`config.mk`:
```
export PLATFORM = asap7
export DESIGN_NAME = mem_arbiter_flat
export DESIGN_NICKNAME = d
export VERILOG_FILES = /design/src/rtl/mem_arbiter_if.sv /design/src/rtl/mem_arbiter.sv /design/src/flat_wrapper.sv
export SDC_FILE = /design/constraint.sdc
export NUM_CORES = 1
export LEC_CHECK = 0
export ABC_AREA = 1
export BUFFER_PORTS_ARGS = -buffer_cell BUFx2_ASAP7_75t_R
export CORE_AREA = 1 1 43.7 43.9
export CORNER = BC
export DETAILED_ROUTE_END_ITERATION = 12
export DIE_AREA = 0 0 44.7 44.9
export PLACE_DENSITY_LB_ADDON = 0.08
export SLEW_MARGIN = 20
export SYNTH_ARGS = -nofsm -noshare
export SYNTH_HDL_FRONTEND = slang
export SYNTH_SLANG_ARGS = --single-unit
```
`constraint.sdc`:
```
# times in ps, capacitances in fF
create_clock -name clk -period 410 [get_ports clk]
set_input_delay 0 -clock clk [delete_from_list [all_inputs] [get_ports clk]]
set_output_delay 0 -clock clk [all_outputs]
set_load 0.5 [all_outputs]
```
`src/rtl/mem_arbiter_if.sv`:
```
// Request/response and memory-pin bundle between the two requesters, mem_arbiter and the memory.
// Handshake: a requester raises reqN with weN/addrN/wdataN stable and holds it until ackN pulses
// for one cycle; err and rdata are valid in that ack cycle, and req is only sampled while idle.
interface mem_arbiter_if #(
    parameter int DATA_W = 256,
    parameter int ADDR_W = 4
);
    logic              req0;
    logic              req1;
    logic              we0;
    logic              we1;
    logic [ADDR_W-1:0] addr0;
    logic [ADDR_W-1:0] addr1;
    logic [DATA_W-1:0] wdata0;
    logic [DATA_W-1:0] wdata1;
    logic              ack0;
    logic              ack1;
    logic              err;
    logic [DATA_W-1:0] rdata;
    logic              busy;
    logic              mem_nEnable;
    logic              mem_ReadWrite;
    logic [ADDR_W-1:0] mem_address;
    logic [DATA_W-1:0] mem_wdata;
    logic              mem_wdata_oe;
    logic [DATA_W-1:0] mem_rdata;

    modport slave (
        input  req0, req1, we0, we1, addr0, addr1, wdata0, wdata1, mem_rdata,
        output ack0, ack1, err, rdata, busy,
        output mem_nEnable, mem_ReadWrite, mem_address, mem_wdata, mem_wdata_oe
    );

    modport master (
        output req0, req1, we0, we1, addr0, addr1, wdata0, wdata1, mem_rdata,
        input  ack0, ack1, err, rdata, busy,
        input  mem_nEnable, mem_ReadWrite, mem_address, mem_wdata, mem_wdata_oe
    );
endinterface

```
`src/rtl/mem_arbiter.sv`:
```
// Two-port round-robin arbiter/sequencer for the matrix memory: one single-word
// transaction at a time, IDLE -> ACCESS -> [WAIT_RD] -> DONE, all outputs registered.
module mem_arbiter #(
    parameter int DATA_W = 256,
    parameter int ADDR_W = 4,
    parameter int DEPTH  = 8,
    parameter int RD_LAT = 1
) (
    input  logic         clk,
    input  logic         reset,
    mem_arbiter_if.slave bus,
    output logic [1:0]   stateDbg
);
    localparam int CNT_W = (RD_LAT > 1) ? $clog2(RD_LAT) : 1;

    typedef enum logic [1:0] {
        IDLE    = 2'd0,
        ACCESS  = 2'd1,
        WAIT_RD = 2'd2,
        DONE    = 2'd3
    } state_t;

    state_t            state;
    state_t            nextState;
    logic              lastGrant;
    logic              curPort;
    logic              curWe;
    logic [CNT_W-1:0]  waitCnt;

    logic              anyReq;
    logic              grantPort;
    logic              selWe;
    logic [ADDR_W-1:0] selAddr;
    logic [DATA_W-1:0] selWdata;
    logic              selErr;
    logic              donePort;

    logic              nEnableD;
    logic              readWriteD;
    logic [ADDR_W-1:0] addressD;
    logic [DATA_W-1:0] wdataD;
    logic              wdataOeD;
    logic              ack0D;
    logic              ack1D;
    logic              errD;
    logic [DATA_W-1:0] rdataD;

    // Contention goes to the port that did not win last time.
    assign anyReq    = bus.req0 || bus.req1;
    assign grantPort = (bus.req0 && bus.req1) ? ~lastGrant : bus.req1;
    assign selWe     = grantPort ? bus.we1    : bus.we0;
    assign selAddr   = grantPort ? bus.addr1  : bus.addr0;
    assign selWdata  = grantPort ? bus.wdata1 : bus.wdata0;
    assign selErr    = 32'(selAddr) >= 32'(DEPTH);
    assign donePort  = (state == IDLE) ? grantPort : curPort;
    assign stateDbg  = state;

    always_ff @(posedge clk) begin
        if (reset) begin
            state             <= IDLE;
            lastGrant         <= 1'b1;
            curPort           <= 1'b0;
            curWe             <= 1'b0;
            waitCnt           <= '0;
            bus.mem_nEnable   <= 1'b1;
            bus.mem_ReadWrite <= 1'b1;
            bus.mem_address   <= '0;
            bus.mem_wdata     <= '0;
            bus.mem_wdata_oe  <= 1'b0;
            bus.ack0          <= 1'b0;
            bus.ack1          <= 1'b0;
            bus.err           <= 1'b0;
            bus.rdata         <= '0;
            bus.busy          <= 1'b0;
        end else begin
            state <= nextState;
            if (state == IDLE && anyReq) begin
                lastGrant <= grantPort;
                curPort   <= grantPort;
                curWe     <= selWe;
            end
            if (state == ACCESS)
                waitCnt <= CNT_W'(RD_LAT - 1);
            else if (state == WAIT_RD)
                waitCnt <= waitCnt - CNT_W'(1);
            bus.mem_nEnable   <= nEnableD;
            bus.mem_ReadWrite <= readWriteD;
            bus.mem_address   <= addressD;
            bus.mem_wdata     <= wdataD;
            bus.mem_wdata_oe  <= wdataOeD;
            bus.ack0          <= ack0D;
            bus.ack1          <= ack1D;
            bus.err           <= errD;
            bus.rdata         <= rdataD;
            bus.busy          <= (nextState != IDLE);
        end
    end

    always_comb begin
        nextState = state;
        case (state)
            IDLE:    if (anyReq) nextState = selErr ? DONE : ACCESS;
            ACCESS:  nextState = curWe ? DONE : WAIT_RD;
            WAIT_RD: if (waitCnt == '0) nextState = DONE;
            default: nextState = IDLE;
        endcase
    end

    // Next-cycle pin values; ACCESS is only ever entered from IDLE, so the sel* fields apply.
    always_comb begin
        nEnableD   = 1'b1;
        readWriteD = 1'b1;
        addressD   = bus.mem_address;
        wdataD     = bus.mem_wdata;
        wdataOeD   = 1'b0;
        ack0D      = 1'b0;
        ack1D      = 1'b0;
        errD       = 1'b0;
        rdataD     = bus.rdata;
        if (nextState == ACCESS) begin
            nEnableD   = 1'b0;
            readWriteD = ~selWe;
            addressD   = selAddr;
            if (selWe) begin
                wdataD   = selWdata;
                wdataOeD = 1'b1;
            end
        end
        if (nextState == DONE) begin
            ack0D = ~donePort;
            ack1D = donePort;
            errD  = (state == IDLE);
        end
        if (state == WAIT_RD && waitCnt == '0)
            rdataD = bus.mem_rdata;
    end
endmodule

```
`src/flat_wrapper.sv`:
```
// flat-port wrapper written by rule: the top's interface ports become plain ports
module mem_arbiter_flat 
#(
    parameter int DATA_W = 256,
    parameter int ADDR_W = 4,
    parameter int DEPTH  = 8,
    parameter int RD_LAT = 1
)
  (clk, reset, stateDbg, bus_req0, bus_req1, bus_we0, bus_we1, bus_addr0, bus_addr1, bus_wdata0, bus_wdata1, bus_mem_rdata, bus_ack0, bus_ack1, bus_err, bus_rdata, bus_busy, bus_mem_nEnable, bus_mem_ReadWrite, bus_mem_address, bus_mem_wdata, bus_mem_wdata_oe);
  mem_arbiter_if #(.DATA_W(DATA_W), .ADDR_W(ADDR_W)) bus_i ();
  input  logic clk;
  input  logic reset;
  output logic [1:0] stateDbg;
  input wire logic [$bits(bus_i.req0)-1:0] bus_req0;
  input wire logic [$bits(bus_i.req1)-1:0] bus_req1;
  input wire logic [$bits(bus_i.we0)-1:0] bus_we0;
  input wire logic [$bits(bus_i.we1)-1:0] bus_we1;
  input wire logic [$bits(bus_i.addr0)-1:0] bus_addr0;
  input wire logic [$bits(bus_i.addr1)-1:0] bus_addr1;
  input wire logic [$bits(bus_i.wdata0)-1:0] bus_wdata0;
  input wire logic [$bits(bus_i.wdata1)-1:0] bus_wdata1;
  input wire logic [$bits(bus_i.mem_rdata)-1:0] bus_mem_rdata;
  output wire logic [$bits(bus_i.ack0)-1:0] bus_ack0;
  output wire logic [$bits(bus_i.ack1)-1:0] bus_ack1;
  output wire logic [$bits(bus_i.err)-1:0] bus_err;
  output wire logic [$bits(bus_i.rdata)-1:0] bus_rdata;
  output wire logic [$bits(bus_i.busy)-1:0] bus_busy;
  output wire logic [$bits(bus_i.mem_nEnable)-1:0] bus_mem_nEnable;
  output wire logic [$bits(bus_i.mem_ReadWrite)-1:0] bus_mem_ReadWrite;
  output wire logic [$bits(bus_i.mem_address)-1:0] bus_mem_address;
  output wire logic [$bits(bus_i.mem_wdata)-1:0] bus_mem_wdata;
  output wire logic [$bits(bus_i.mem_wdata_oe)-1:0] bus_mem_wdata_oe;
  assign bus_i.req0 = bus_req0;
  assign bus_i.req1 = bus_req1;
  assign bus_i.we0 = bus_we0;
  assign bus_i.we1 = bus_we1;
  assign bus_i.addr0 = bus_addr0;
  assign bus_i.addr1 = bus_addr1;
  assign bus_i.wdata0 = bus_wdata0;
  assign bus_i.wdata1 = bus_wdata1;
  assign bus_i.mem_rdata = bus_mem_rdata;
  assign bus_ack0 = bus_i.ack0;
  assign bus_ack1 = bus_i.ack1;
  assign bus_err = bus_i.err;
  assign bus_rdata = bus_i.rdata;
  assign bus_busy = bus_i.busy;
  assign bus_mem_nEnable = bus_i.mem_nEnable;
  assign bus_mem_ReadWrite = bus_i.mem_ReadWrite;
  assign bus_mem_address = bus_i.mem_address;
  assign bus_mem_wdata = bus_i.mem_wdata;
  assign bus_mem_wdata_oe = bus_i.mem_wdata_oe;
  mem_arbiter #(.DATA_W(DATA_W), .ADDR_W(ADDR_W), .DEPTH(DEPTH), .RD_LAT(RD_LAT)) u_core (.clk(clk), .reset(reset), .bus(bus_i), .stateDbg(stateDbg));
endmodule
```
==> flow_results.xml, run 1 <==
<?xml version="1.0" encoding="UTF-8"?>
<metrics>
  <group name="run_status">
    <metric name="status" unit="">complete, but fails checks</metric>
    <metric name="violations" unit="">negative hold slack</metric>
  </group>
  <group name="clock_tree">
    <metric name="tritoncts.num_buffers" unit="">36</metric>
    <metric name="clk_path_buf_depth" unit="">3</metric>
    <metric name="post-cts-setup-buffer-count" unit="">0</metric>
    <metric name="clk_latency" unit="ps">69</metric>
    <metric name="ctsRootBufferMaster" unit="">BUFx16f_ASAP7_75t_R</metric>
    <metric name="post_cts_resized" unit="">0</metric>
    <metric name="clock_sink_count" unit="">529</metric>
    <metric name="clkSlewWorstSetupHoldPaths" unit="ps">14</metric>
    <metric name="cts_htree_levels" unit="">2</metric>
    <metric name="tritoncts" unit="">built</metric>
  </group>
  <group name="critical_path">
    <metric name="critical_path_peak_fanout" unit="">59</metric>
    <metric name="reg2regPathDepth" unit="">11</metric>
    <metric name="worstSetupEndpointType" unit="">flip-flop</metric>
    <metric name="critPathLaunchType" unit="">flip-flop</metric>
    <metric name="worst_ep_arrival_time" unit="ps">433</metric>
    <metric name="setup.worst_path.class" unit="">flip-flop to flip-flop</metric>
    <metric name="timing.rr.end" unit="">u_core.bus.mem_wdata[20]</metric>
    <metric name="worstReg2RegStart" unit="">u_core.stateDbg[0]</metric>
    <metric name="timing.reg2reg.setup_slack" unit="ps">44</metric>
    <metric name="critical_path_required" unit="ps">477</metric>
  </group>
  <group name="place">
    <metric name="dp.final_hpwl" unit="mm">13.2</metric>
    <metric name="gp_routability_congestion" unit="">0.577</metric>
    <metric name="portBuffers" unit="">1306</metric>
    <metric name="pre_cts_setup_slack" unit="ps">87.5</metric>
  </group>
  <group name="yosys">
    <metric name="synthesis.yosys.warnings" unit="">1</metric>
    <metric name="synth.net_count" unit="">3988</metric>
    <metric name="ys_types" unit="">20</metric>
    <metric name="synthCells" unit="">3206</metric>
    <metric name="synth_compound_gate_area_share" unit="%">33.7</metric>
    <metric name="synth-xor-area-share" unit="%">0</metric>
    <metric name="syn_area" unit="sq um">403</metric>
    <metric name="number_of_flip_flops_and_latches_in_the_synthesized_netlist" unit="">529</metric>
    <metric name="synth_simple_gate_area_share" unit="%">16.8</metric>
    <metric name="dominant_combinational_cell_family_by_area_after_synthesis" unit="">compound AO/OA/AOI/OAI gates</metric>
    <metric name="syn_area_per_cell" unit="sq um">0.126</metric>
    <metric name="post_synth_fa_ha_maj_area_fraction" unit="%">0</metric>
    <metric name="synth_sequential_area_ratio" unit="%">38.2</metric>
  </group>
  <group name="routing">
    <metric name="postRouteAntennaNets" unit="">0</metric>
    <metric name="drt_iter0_markers" unit="">389</metric>
    <metric name="wl_per_cell" unit="um">2.60</metric>
    <metric name="wirelength" unit="mm">17.8</metric>
    <metric name="drt_pre_antenna_iters" unit="">5</metric>
    <metric name="total_vias_in_the_final_route" unit="">41766</metric>
    <metric name="via_per_inst" unit="">6.08</metric>
    <metric name="drcViolationCount" unit="">0</metric>
  </group>
  <group name="timing">
    <metric name="max_clock_freq" unit="GHz">2.73</metric>
    <metric name="tns" unit="ps">0</metric>
    <metric name="final-max-slew-violation-count" unit="">0</metric>
    <metric name="final.setup_skew" unit="ps">6.57</metric>
    <metric name="report.final.hold_viol_count" unit="">239</metric>
    <metric name="timing_worst_slew_pin_value" unit="ps">255</metric>
    <metric name="grt_setup_unrepaired" unit="">false</metric>
    <metric name="setup_ws" unit="ps">43.7</metric>
    <metric name="min_period" unit="ps">366</metric>
    <metric name="slew_headroom" unit="%">20.4</metric>
    <metric name="final.hold.worst_slack" unit="ps">-25.1</metric>
    <metric name="timing.final.crit_share" unit="%">89.3</metric>
    <metric name="setup_viol_count_final" unit="">0</metric>
  </group>
  <group name="finish">
    <metric name="fillerInstances" unit="">10028</metric>
    <metric name="nNetsFinal" unit="">7229</metric>
    <metric name="diodes" unit="">0</metric>
    <metric name="area_growth" unit="%">66.8</metric>
    <metric name="storage_element_area" unit="sq um">154</metric>
    <metric name="multi_input_area" unit="sq um">204</metric>
    <metric name="drive_above_1_share" unit="%">67.0</metric>
    <metric name="final_util" unit="%">37.0</metric>
  </group>
  <group name="die">
    <metric name="core_region_area" unit="sq um">1820</metric>
    <metric name="initial_core_util" unit="%">22.2</metric>
    <metric name="dieHeight" unit="um">44.9</metric>
    <metric name="fp.dieArea" unit="sq um">2010</metric>
    <metric name="io_pins" unit="">1307</metric>
    <metric name="die_width" unit="um">44.7</metric>
    <metric name="rows" unit="">158</metric>
  </group>
  <group name="global_route">
    <metric name="maximum_number_of_pins_on_one_net_before_global_route_repair" unit="">111</metric>
    <metric name="grt_overflow_total" unit="">0</metric>
    <metric name="grt_util_all_layers" unit="%">9.93</metric>
    <metric name="vias_in_the_first_global_route" unit="">35123</metric>
    <metric name="grt_pass1_wl" unit="mm">23.8</metric>
  </group>
  <group name="power_and_ir_drop">
    <metric name="ir_worst_vdd" unit="mV">5.13</metric>
    <metric name="power_density" unit="nW/um^2">12700</metric>
    <metric name="post-layout-total-power" unit="W">0.00852</metric>
    <metric name="p_leak" unit="nW">449</metric>
  </group>
  <group name="min_path">
    <metric name="min_from" unit="">bus_wdata1[107]</metric>
    <metric name="hold_critical_path_endpoint" unit="">u_core.bus.mem_wdata[107]</metric>
    <metric name="hold_path_class" unit="">primary input to flip-flop</metric>
    <metric name="min_path_cells" unit="">4</metric>
  </group>
  <group name="run">
    <metric name="cap_viol_max_count" unit="">0</metric>
  </group>
</metrics>
## cells in the mapped netlist
cell	n	share of area (%)
INVx1_ASAP7_75t_R	539	5.8
DFFHQNx1_ASAP7_75t_R	529	38
OA21x2_ASAP7_75t_R	512	13
AND2x2_ASAP7_75t_R	262	5.7
AO21x1_ASAP7_75t_R	262	5.7
AOI21x1_ASAP7_75t_R	262	7.6
OAI21x1_ASAP7_75t_R	259	7.5
NAND3x1_ASAP7_75t_R	257	10
BUFx2_ASAP7_75t_R	242	4.4
BUFx3_ASAP7_75t_R	42	0.91
NAND2x1_ASAP7_75t_R	13	0.28
NOR2x1_ASAP7_75t_R	11	0.24
AND3x1_ASAP7_75t_R	5	0.11
INVx2_ASAP7_75t_R	2	0.029
NAND2x2_ASAP7_75t_R	2	0.072
NOR2x2_ASAP7_75t_R	2	0.072
NOR3x1_ASAP7_75t_R	2	0.080
BUFx4f_ASAP7_75t_R	1	0.029
NOR3x2_ASAP7_75t_R	1	0.072
OA211x2_ASAP7_75t_R	1	0.029
## worst max-delay path, stage by stage (launching register included)
cell and delay [ps]:
DFFHQNx1_ASAP7_75t_R 59, NAND2x2_ASAP7_75t_R 18, NOR2x2_ASAP7_75t_R 16, BUFx2_ASAP7_75t_R 20, INVx2_ASAP7_75t_R 9, AOI21x1_ASAP7_75t_R 16
NOR3x2_ASAP7_75t_R 45, BUFx24_ASAP7_75t_R 43, NAND3x1_ASAP7_75t_R 30, BUFx2_ASAP7_75t_R 20, AOI21x1_ASAP7_75t_R 7, BUFx2_ASAP7_75t_R 19
## repair_timing
action,CTS,global route
setup endpoints to repair,0,0
endpoints found under the hold margin,526,490
hold buffers,956,1146
## placed cells by master (no fill, tap or decap), drive strengths merged
master   instances
AND2           262
AND3             5
AO21           262
AOI21          262
BUF           3542
CKINVDC          1
DFFHQN         529
INV            549
NAND2           15
NAND3          257
NOR2            13
NOR3             3
OA21           512
OA211            1
OAI21          259
## cell families after synthesis
group,after synthesis
flops,529
buf+inv,826
simple gates,555
compound gates,1296
## flip-flops by register name, indices dropped and copies added (netlist names), 2 cells and up
register                count
u_core.bus.mem_address      4
u_core.bus.mem_wdata      256
u_core.stateDbg             2
u_core.bus.rdata          256
## per-stage QoR
| stage | std cells | instance area, sq um |
|---|---|---|
| finish | 6868 | 673 |
| global route | 6868 | 673 |
| CTS | 5716 | 587 |
| detailed placement | 4697 | 498 |
| global placement | 4697 | 498 |
| floorplan | 3206 | 403 |
## layout make-up
cell class / count / share of cell area, %
well taps: 396 / 1.72
repair buffers: 3488 / 38.6
multi-input cells: 1851 / 30.3
inverters: 541 / 3.53
flip-flops and latches: 529 / 22.9
clock inverters: 9 / 0.191
clock buffers: 54 / 2.74
## metal layers
layer  global-route usage, %  wire, um  vias to the layer above
M1                         -         -                    16857
M6                         0         7                        0
M7                         0         0                        -
M3                      17.9      7760                     2172
M4                      5.70      2000                      811
M5                      4.79      1460                        6
M2                      20.8      6610                    21920
## worst max-delay path by stage
| stage | startpoint | endpoint | slack [ps] | depth (start not counted) |
|---|---|---|---|---|
| 6_report | u_core.stateDbg[0] | u_core.bus.mem_wdata[20] | 44 | 11 |
| 5_1_grt | u_core.stateDbg[0] | u_core.bus.rdata[211] | 31 | 8 |
| 4_1_cts | u_core.stateDbg[0] | u_core.bus.rdata[134] | 74 | 7 |
| 3_5_place_dp | u_core.stateDbg[0] | u_core.bus.rdata[131] | 87 | 6 |
| 3_3_place_gp | u_core.stateDbg[0] | u_core.bus.rdata[211] | 85 | 6 |
| 2_1_floorplan | u_core.stateDbg[1] | u_core.bus.mem_wdata[125] | 188 | 10 |
## where the power goes
group	switching (W)	internal, W	leakage, nW
Clock	0.000829	0.00135	19.7
Sequential	0.0000923	0.00253	86.4
Combinational	0.00187	0.00185	343
Total	0.00279	0.00573	449
No activity file was read; power rests on OpenSTA's default activity.
==> run 2: changes to the inputs <==
--- a/config.mk
+++ b/config.mk
@@ -7,10 +7,10 @@
 export LEC_CHECK = 0
 export ABC_AREA = 1
 export BUFFER_PORTS_ARGS = -buffer_cell BUFx2_ASAP7_75t_R
-export CORE_AREA = 1 1 43.7 43.9
+export CORE_AREA = 1 1 44.1 44.3
 export CORNER = BC
 export DETAILED_ROUTE_END_ITERATION = 12
-export DIE_AREA = 0 0 44.7 44.9
+export DIE_AREA = 0 0 45.1 45.3
 export PLACE_DENSITY_LB_ADDON = 0.08
 export SLEW_MARGIN = 20
 export SYNTH_ARGS = -nofsm -noshare
==> constraint.sdc (replaced) <==
# times in ps, capacitances in fF
create_clock -name clk -period 390 [get_ports clk]
set_input_delay 0 -clock clk [delete_from_list [all_inputs] [get_ports clk]]
set_output_delay 0 -clock clk [all_outputs]
set_load 0.5 [all_outputs]
==> run 2 against run 1 <==
  * The run still ends with negative hold slack unresolved
  * Critical endpoint is now u_core.bus.mem_wdata[120]
  * Largest cell class unchanged
  * Sequential power up 5%
  * Global-route usage is 0.24 points lower
  * Worst hold slack better by 2.9 ps
  * Routed wire length shrank 1.6%
  * Critical path type unchanged
==> flow_results.xml, run 2 (synthesized netlist as in run 1, its figures left out) <==
<?xml version="1.0" encoding="UTF-8"?>
<metrics>
  <group name="run_status">
    <metric name="status" unit="">complete, but fails checks</metric>
    <metric name="violations" unit="">negative hold slack</metric>
  </group>
  <group name="timing">
    <metric name="final.hold.worst_slack" unit="ps">-22.2</metric>
    <metric name="tns" unit="ps">0</metric>
    <metric name="timing_worst_slew_pin_value" unit="ps">220</metric>
    <metric name="timing.final.crit_share" unit="%">84.7</metric>
    <metric name="max_clock_freq" unit="GHz">3.03</metric>
    <metric name="slew_headroom" unit="%">31.2</metric>
    <metric name="setup_viol_count_final" unit="">0</metric>
    <metric name="final.setup_skew" unit="ps">6.08</metric>
    <metric name="grt_setup_unrepaired" unit="">false</metric>
    <metric name="final-max-slew-violation-count" unit="">0</metric>
    <metric name="report.final.hold_viol_count" unit="">248</metric>
    <metric name="min_period" unit="ps">330</metric>
    <metric name="setup_ws" unit="ps">59.7</metric>
  </group>
  <group name="critical_path">
    <metric name="timing.reg2reg.setup_slack" unit="ps">60</metric>
    <metric name="worstReg2RegStart" unit="">u_core.stateDbg[0]</metric>
    <metric name="crit_start" unit="">u_core.stateDbg[0]</metric>
    <metric name="timing.critical_path.max_delay_family" unit="">buffers and inverters</metric>
    <metric name="setup.worst_path.class" unit="">flip-flop to flip-flop</metric>
    <metric name="critical_path_peak_fanout" unit="">21</metric>
    <metric name="worst_path_max_delay_cell" unit="">DFFHQNx1_ASAP7_75t_R</metric>
    <metric name="reg2regPathDepth" unit="">11</metric>
    <metric name="critPathLaunchType" unit="">flip-flop</metric>
    <metric name="path_depth" unit="">11</metric>
    <metric name="cp_common_cell" unit="">BUFx2_ASAP7_75t_R</metric>
    <metric name="critical_path_required" unit="ps">452</metric>
    <metric name="crit_end" unit="">u_core.bus.mem_wdata[120]</metric>
    <metric name="worstPathCellList" unit="">NAND2x2, NOR2x2, BUFx2, NOR3x1, NOR3x2, BUFx6f, BUFx6f, NAND3x1, BUFx2, AOI21x1, BUFx2</metric>
    <metric name="critical-path-max-stage-delay" unit="ps">58</metric>
    <metric name="critical_path.n_buffers_inverters" unit="">5</metric>
    <metric name="timing.rr.end" unit="">u_core.bus.mem_wdata[120]</metric>
    <metric name="worstSetupEndpointType" unit="">flip-flop</metric>
    <metric name="worst_ep_arrival_time" unit="ps">392</metric>
  </group>
  <group name="finish">
    <metric name="diodes" unit="">0</metric>
    <metric name="layout_commonest_cell" unit="">BUFx2_ASAP7_75t_R</metric>
    <metric name="fillerInstances" unit="">10201</metric>
    <metric name="fin_cells" unit="">6873</metric>
    <metric name="drive_above_1_share" unit="%">67.0</metric>
    <metric name="layout.cells.most_common_list" unit="">3414 x BUFx2_ASAP7_75t_R, 536 x INVx1_ASAP7_75t_R, 529 x DFFHQNx1_ASAP7_75t_R, 512 x OA21x2_ASAP7_75t_R</metric>
    <metric name="nNetsFinal" unit="">7232</metric>
    <metric name="multi_input_area" unit="sq um">204</metric>
    <metric name="final_util" unit="%">36.1</metric>
    <metric name="top_registers" unit="">u_core.bus.mem_wdata: 256 flops, u_core.bus.rdata: 256 flops, u_core.bus.mem_address: 4 flops</metric>
    <metric name="storage_element_area" unit="sq um">154</metric>
    <metric name="area_growth" unit="%">66.6</metric>
  </group>
  <group name="global_route">
    <metric name="grt_pass1_wl" unit="mm">23.8</metric>
    <metric name="global_route.usage.m2" unit="%">19.8</metric>
    <metric name="grt_overflow_total" unit="">0</metric>
    <metric name="grt_util_all_layers" unit="%">9.69</metric>
    <metric name="gr-max-usage-layer" unit="">M2</metric>
    <metric name="maximum_number_of_pins_on_one_net_before_global_route_repair" unit="">139</metric>
    <metric name="grt.m3_usage" unit="%">17.6</metric>
    <metric name="vias_in_the_first_global_route" unit="">35180</metric>
    <metric name="globalRoutem4Util" unit="%">6.04</metric>
  </group>
  <group name="place">
    <metric name="dp.final_hpwl" unit="mm">13.0</metric>
    <metric name="portBuffers" unit="">1306</metric>
    <metric name="pre_cts_setup_slack" unit="ps">92.8</metric>
    <metric name="gp_routability_congestion" unit="">0.569</metric>
    <metric name="place_inst" unit="">4703</metric>
  </group>
  <group name="routing">
    <metric name="via_per_inst" unit="">6.05</metric>
    <metric name="wirelength" unit="mm">17.5</metric>
    <metric name="drcViolationCount" unit="">0</metric>
    <metric name="postRouteAntennaNets" unit="">0</metric>
    <metric name="total_vias_in_the_final_route" unit="">41570</metric>
    <metric name="drt_pre_antenna_iters" unit="">5</metric>
    <metric name="drt_iter0_markers" unit="">437</metric>
    <metric name="wl_per_cell" unit="um">2.55</metric>
  </group>
  <group name="clock_tree">
    <metric name="clk_path_buf_depth" unit="">3</metric>
    <metric name="tritoncts" unit="">built</metric>
    <metric name="clk_latency" unit="ps">69</metric>
    <metric name="post_cts_resized" unit="">0</metric>
    <metric name="clkSlewWorstSetupHoldPaths" unit="ps">13</metric>
    <metric name="cts_htree_levels" unit="">2</metric>
    <metric name="clock_sink_count" unit="">529</metric>
    <metric name="tritoncts.num_buffers" unit="">34</metric>
    <metric name="ctsRootBufferMaster" unit="">BUFx16f_ASAP7_75t_R</metric>
  </group>
  <group name="die">
    <metric name="fp.dieArea" unit="sq um">2040</metric>
    <metric name="core_region_area" unit="sq um">1860</metric>
    <metric name="die_width" unit="um">45.1</metric>
    <metric name="io_pins" unit="">1307</metric>
    <metric name="rows" unit="">160</metric>
    <metric name="initial_core_util" unit="%">21.7</metric>
    <metric name="dieHeight" unit="um">45.3</metric>
  </group>
  <group name="min_path">
    <metric name="hold_path_class" unit="">primary input to flip-flop</metric>
  </group>
  <group name="power_and_ir_drop">
    <metric name="p_leak" unit="nW">449</metric>
    <metric name="power_density" unit="nW/um^2">13100</metric>
    <metric name="ir_worst_vdd" unit="mV">6.79</metric>
  </group>
  <group name="run">
    <metric name="cap_viol_max_count" unit="">0</metric>
  </group>
</metrics>
## run 2: final cells by class
type | instances | share of cell area (%)
clock inverters | 6 | 0.137
well taps | 401 | 1.74
clock buffers | 52 | 2.48
inverters | 541 | 3.54
repair buffers | 3493 | 38.8
flip-flops and latches | 529 | 23.0
multi-input cells | 1851 | 30.4
## run 2: what timing repair did
| action | 4_1_cts | 5_1_grt |
|---|---|---|
| hold buffers | 956 | 1146 |
| setup buffers | 0 | 0 |
| hold endpoints to repair | 527 | 492 |
## run 2: stage by stage
step / cell area, sq um / power [W] / hold slack [ps]
2_1_floorplan: 403 / 0.00504 / 5.57
3_3_place_gp: 498 / 0.00595 / 17.1
3_5_place_dp: 498 / 0.00594 / 17.1
4_1_cts: 585 / 0.00843 / -53.1
5_1_grt: 672 / 0.00909 / -29.6
6_report: 672 / 0.00877 / -22.2
## run 2: layer usage
metal,vias up,wire (um)
M1,16860,-
M2,21834,6420
M3,2072,7790
M4,800,2040
M5,4,1300
M6,0,0
M7,-,0
## run 2: worst min-delay path by stage
| stage | to | slack, ps | cells after the start | start |
|---|---|---|---|---|
| 6_report | u_core.bus.mem_wdata[86] | -22 | 4 | bus_wdata1[86] |
| 5_1_grt | u_core.bus.rdata[182] | -30 | 5 | bus_mem_rdata[182] |
| 4_1_cts | u_core.bus.mem_wdata[17] | -53 | 4 | bus_wdata1[17] |
| 3_5_place_dp | u_core.bus.rdata[86] | 17 | 2 | bus_mem_rdata[86] |
| 3_3_place_gp | u_core.bus.rdata[68] | 17 | 2 | bus_mem_rdata[68] |
| 2_1_floorplan | u_core.bus.rdata[253] | 6 | 1 | bus_mem_rdata[253] |
## run 2: where the power goes
part           switching (W)  total, W  internal (W)
sequential         0.0000961   0.00275       0.00266
clock               0.000841   0.00211       0.00127
combinational        0.00197   0.00391       0.00194
total                0.00290   0.00877       0.00587
## run 2: worst register-to-register path, delay by kind of cell (launching register included)
kind | cells | stage delay, ps
simple gates | 5 | 129
buf+inv | 5 | 131
flops | 1 | 58
compound gates | 1 | 7
==> run 3: changes to the inputs <==
--- a/config.mk
+++ b/config.mk
@@ -7,10 +7,10 @@
 export LEC_CHECK = 0
 export ABC_AREA = 1
 export BUFFER_PORTS_ARGS = -buffer_cell BUFx2_ASAP7_75t_R
-export CORE_AREA = 1 1 44.1 44.3
+export CORE_AREA = 1 1 43.4 43.6
 export CORNER = BC
 export DETAILED_ROUTE_END_ITERATION = 12
-export DIE_AREA = 0 0 45.1 45.3
+export DIE_AREA = 0 0 44.4 44.6
 export PLACE_DENSITY_LB_ADDON = 0.08
 export SLEW_MARGIN = 20
 export SYNTH_ARGS = -nofsm -noshare
==> constraint.sdc (replaced) <==
# times in ps, capacitances in fF
create_clock -name clk -period 270 [get_ports clk]
set_input_delay 0 -clock clk [delete_from_list [all_inputs] [get_ports clk]]
set_output_delay 0 -clock clk [all_outputs]
set_load 0.5 [all_outputs]
==> run 3 against run 2 <==
  * The flow finishes with violations (negative hold slack, negative setup slack)
  * Critical path type unchanged
  * Clock power rose by 20%
  * Sequential share of layout area decreased by 0.16 points
  * Non-clock buffer count rose by 103
  * Sequential cell count unchanged
  * Clock-buffer cell count unchanged
  * Cell count increased by 1.5%
  * Global-route usage grew 0.46 points
  * Via count increased by 2.0%
  * Worst hold slack got worse by 10 ps
  * Register-to-register slack worse by 66 ps
  * Setup slack worse by 66 ps
==> flow_results.xml, run 3 (synthesized netlist as in run 1, its figures left out) <==
<?xml version="1.0" encoding="UTF-8"?>
<metrics>
  <group name="run_status">
    <metric name="status" unit="">complete, but fails checks</metric>
    <metric name="violations" unit="">negative hold slack, negative setup slack</metric>
  </group>
  <group name="timing">
    <metric name="timing_worst_slew_pin_value" unit="ps">203</metric>
    <metric name="final.setup_skew" unit="ps">7.23</metric>
    <metric name="timing.final.crit_share" unit="%">102</metric>
    <metric name="setup_ws" unit="ps">-6.07</metric>
    <metric name="min_period" unit="ps">276</metric>
    <metric name="slew_headroom" unit="%">36.6</metric>
    <metric name="report.final.hold_viol_count" unit="">331</metric>
    <metric name="max_clock_freq" unit="GHz">3.62</metric>
    <metric name="final.hold.worst_slack" unit="ps">-32.6</metric>
    <metric name="final-max-slew-violation-count" unit="">0</metric>
    <metric name="setup_viol_count_final" unit="">4</metric>
  </group>
  <group name="clock_tree">
    <metric name="clk_latency" unit="ps">76</metric>
    <metric name="clkSlewWorstSetupHoldPaths" unit="ps">14</metric>
    <metric name="cts_htree_levels" unit="">2</metric>
    <metric name="tritoncts.num_buffers" unit="">35</metric>
    <metric name="clk_path_buf_depth" unit="">3</metric>
    <metric name="ctsRootBufferMaster" unit="">BUFx8_ASAP7_75t_R</metric>
    <metric name="clock_sink_count" unit="">529</metric>
    <metric name="tritoncts" unit="">built</metric>
  </group>
  <group name="critical_path">
    <metric name="critPathLaunchType" unit="">flip-flop</metric>
    <metric name="reg2regPathDepth" unit="">10</metric>
    <metric name="timing.critical_path.max_delay_family" unit="">buffers and inverters</metric>
    <metric name="critical_path.n_buffers_inverters" unit="">6</metric>
    <metric name="critical_path_peak_fanout" unit="">66</metric>
    <metric name="worstReg2RegStart" unit="">u_core.lastGrant</metric>
    <metric name="critical-path-max-stage-delay" unit="ps">39</metric>
    <metric name="cp_common_cell" unit="">BUFx2_ASAP7_75t_R</metric>
    <metric name="critical_path_required" unit="ps">342</metric>
    <metric name="worst_path_max_delay_cell" unit="">DFFHQNx1_ASAP7_75t_R</metric>
    <metric name="worstPathCellList" unit="">INVx1, AOI21x1, BUFx3, BUFx6f, AO21x1, BUFx2, NAND3x1, BUFx2, AOI21x1, BUFx2</metric>
    <metric name="worst_ep_arrival_time" unit="ps">348</metric>
    <metric name="timing.rr.end" unit="">u_core.bus.mem_wdata[65]</metric>
    <metric name="timing.reg2reg.setup_slack" unit="ps">-6</metric>
    <metric name="setup.worst_path.class" unit="">flip-flop to flip-flop</metric>
    <metric name="worstSetupEndpointType" unit="">flip-flop</metric>
  </group>
  <group name="routing">
    <metric name="via_per_inst" unit="">6.08</metric>
    <metric name="wirelength" unit="mm">18.0</metric>
    <metric name="total_vias_in_the_final_route" unit="">42412</metric>
    <metric name="drt_pre_antenna_iters" unit="">4</metric>
    <metric name="drcViolationCount" unit="">0</metric>
    <metric name="drt_iter0_markers" unit="">382</metric>
    <metric name="postRouteAntennaNets" unit="">0</metric>
    <metric name="wl_per_cell" unit="um">2.58</metric>
  </group>
  <group name="global_route">
    <metric name="grt_overflow_total" unit="">0</metric>
    <metric name="grt_util_all_layers" unit="%">10.2</metric>
    <metric name="maximum_number_of_pins_on_one_net_before_global_route_repair" unit="">89</metric>
    <metric name="vias_in_the_first_global_route" unit="">35579</metric>
    <metric name="grt_pass1_wl" unit="mm">24.0</metric>
  </group>
  <group name="die">
    <metric name="core_region_area" unit="sq um">1790</metric>
    <metric name="initial_core_util" unit="%">22.5</metric>
    <metric name="die_width" unit="um">44.4</metric>
    <metric name="rows" unit="">157</metric>
    <metric name="dieHeight" unit="um">44.6</metric>
    <metric name="io_pins" unit="">1307</metric>
    <metric name="fp.dieArea" unit="sq um">1980</metric>
  </group>
  <group name="place">
    <metric name="dp.final_hpwl" unit="mm">13.7</metric>
    <metric name="portBuffers" unit="">1306</metric>
    <metric name="place_area" unit="sq um">506</metric>
    <metric name="gp_routability_congestion" unit="">0.580</metric>
  </group>
  <group name="power_and_ir_drop">
    <metric name="combPwrFrac" unit="%">46.8</metric>
    <metric name="sequentialPowerShare" unit="%">32.5</metric>
    <metric name="ir_worst_vdd" unit="mV">8.21</metric>
    <metric name="p_sw" unit="W">0.00423</metric>
    <metric name="swShare" unit="%">34.6</metric>
    <metric name="p_leak" unit="nW">444</metric>
    <metric name="power_density" unit="nW/um^2">18100</metric>
    <metric name="clock_power_share" unit="%">20.7</metric>
    <metric name="internal-power" unit="W">0.00800</metric>
  </group>
  <group name="finish">
    <metric name="multi_input_area" unit="sq um">204</metric>
    <metric name="layout_commonest_cell" unit="">BUFx2_ASAP7_75t_R</metric>
    <metric name="diodes" unit="">0</metric>
    <metric name="layout.cells.most_common_list" unit="">3447 x BUFx2_ASAP7_75t_R, 536 x INVx1_ASAP7_75t_R, 528 x DFFHQNx1_ASAP7_75t_R, 512 x OA21x2_ASAP7_75t_R</metric>
    <metric name="storage_element_area" unit="sq um">154</metric>
    <metric name="top_registers" unit="">u_core.bus.mem_wdata: 256 flops, u_core.bus.rdata: 256 flops, u_core.bus.mem_address: 4 flops</metric>
    <metric name="finish.instance_area" unit="sq um">677</metric>
    <metric name="area_growth" unit="%">67.8</metric>
    <metric name="nNetsFinal" unit="">7336</metric>
    <metric name="fillerInstances" unit="">9882</metric>
    <metric name="drive_above_1_share" unit="%">67.6</metric>
  </group>
  <group name="min_path">
    <metric name="hold_critical_path_endpoint" unit="">u_core.bus.mem_wdata[107]</metric>
    <metric name="min_from" unit="">bus_wdata1[107]</metric>
    <metric name="hold_path_class" unit="">primary input to flip-flop</metric>
    <metric name="min_path_cells" unit="">4</metric>
  </group>
  <group name="run">
    <metric name="cap_viol_max_count" unit="">0</metric>
  </group>
</metrics>
-- run 3: worst max path at each step --
stage	from	end	slack, ps	depth (start not counted)
6_report	u_core.lastGrant	u_core.bus.mem_wdata[65]	-6	10
5_1_grt	u_core.lastGrant	u_core.bus.mem_wdata[65]	-8	10
4_1_cts	u_core.stateDbg[0]	u_core.bus.mem_wdata[247]	4	10
3_5_place_dp	u_core.stateDbg[1]	u_core.bus.rdata[230]	12	7
3_3_place_gp	u_core.stateDbg[1]	u_core.bus.rdata[141]	11	7
2_1_floorplan	u_core.stateDbg[1]	u_core.bus.mem_wdata[125]	48	10
-- run 3: final cells by class --
class                   count  area share [%]
repair buffers           3596            39.8
multi-input cells        1851            30.2
flip-flops and latches    529            22.8
inverters                 541            3.51
clock buffers              52            1.84
well taps                 393            1.69
clock inverters            11           0.172
-- run 3: timing repair --
action | CTS | global route
endpoints found under the setup margin | 0 | 72
hold buffers | 969 | 1165
setup buffers | 0 | 8
endpoints found under the hold margin | 527 | 518
gates resized for setup | 0 | 5
-- run 3: power by group through the flow --
stage	sequential, W	combinational [W]	clock [W]
6_report	0.00397	0.00573	0.00253
5_1_grt	0.00399	0.00602	0.00266
4_1_cts	0.00398	0.00524	0.00258
3_5_place_dp	0.00407	0.00472	0
3_3_place_gp	0.00407	0.00473	0
2_1_floorplan	0.00406	0.00322	0
-- run 3: layer usage --
layer	vias up	GRT usage [%]	routed length [um]	part of all wire (%)
M7	-	0	0	0
M6	0	0	0	0
M5	0	4.43	1270	7.0
M4	766	5.46	2040	11
M3	2331	18.8	7930	44
M2	22243	21.5	6720	37
M1	17072	-	-	-
-- run 3: through the flow --
step / power (W) / setup slack [ps] / setup TNS (ps) / util (%) / std cells
final: 0.0122 / -6.07 / -12.8 / 37.7 / 6973
after global routing: 0.0127 / -8.47 / -46.6 / 37.7 / 6973
after CTS: 0.0118 / 4.21 / 0 / 32.9 / 5799
after detailed placement: 0.00880 / 12.5 / 0 / 28.2 / 4767
after global placement: 0.00881 / 11.0 / 0 / 28.2 / 4767
after floorplan: 0.00728 / 48.3 / 0 / - / 3206
-- run 3: worst reg2reg max path, stage delays in order, from the launching register on --
cell and delay (ps):
DFFHQNx1_ASAP7_75t_R 39, INVx1_ASAP7_75t_R 13, AOI21x1_ASAP7_75t_R 14, BUFx3_ASAP7_75t_R 24, BUFx6f_ASAP7_75t_R 20, AO21x1_ASAP7_75t_R 91
BUFx2_ASAP7_75t_R 16, NAND3x1_ASAP7_75t_R 12, BUFx2_ASAP7_75t_R 17, AOI21x1_ASAP7_75t_R 6, BUFx2_ASAP7_75t_R 19
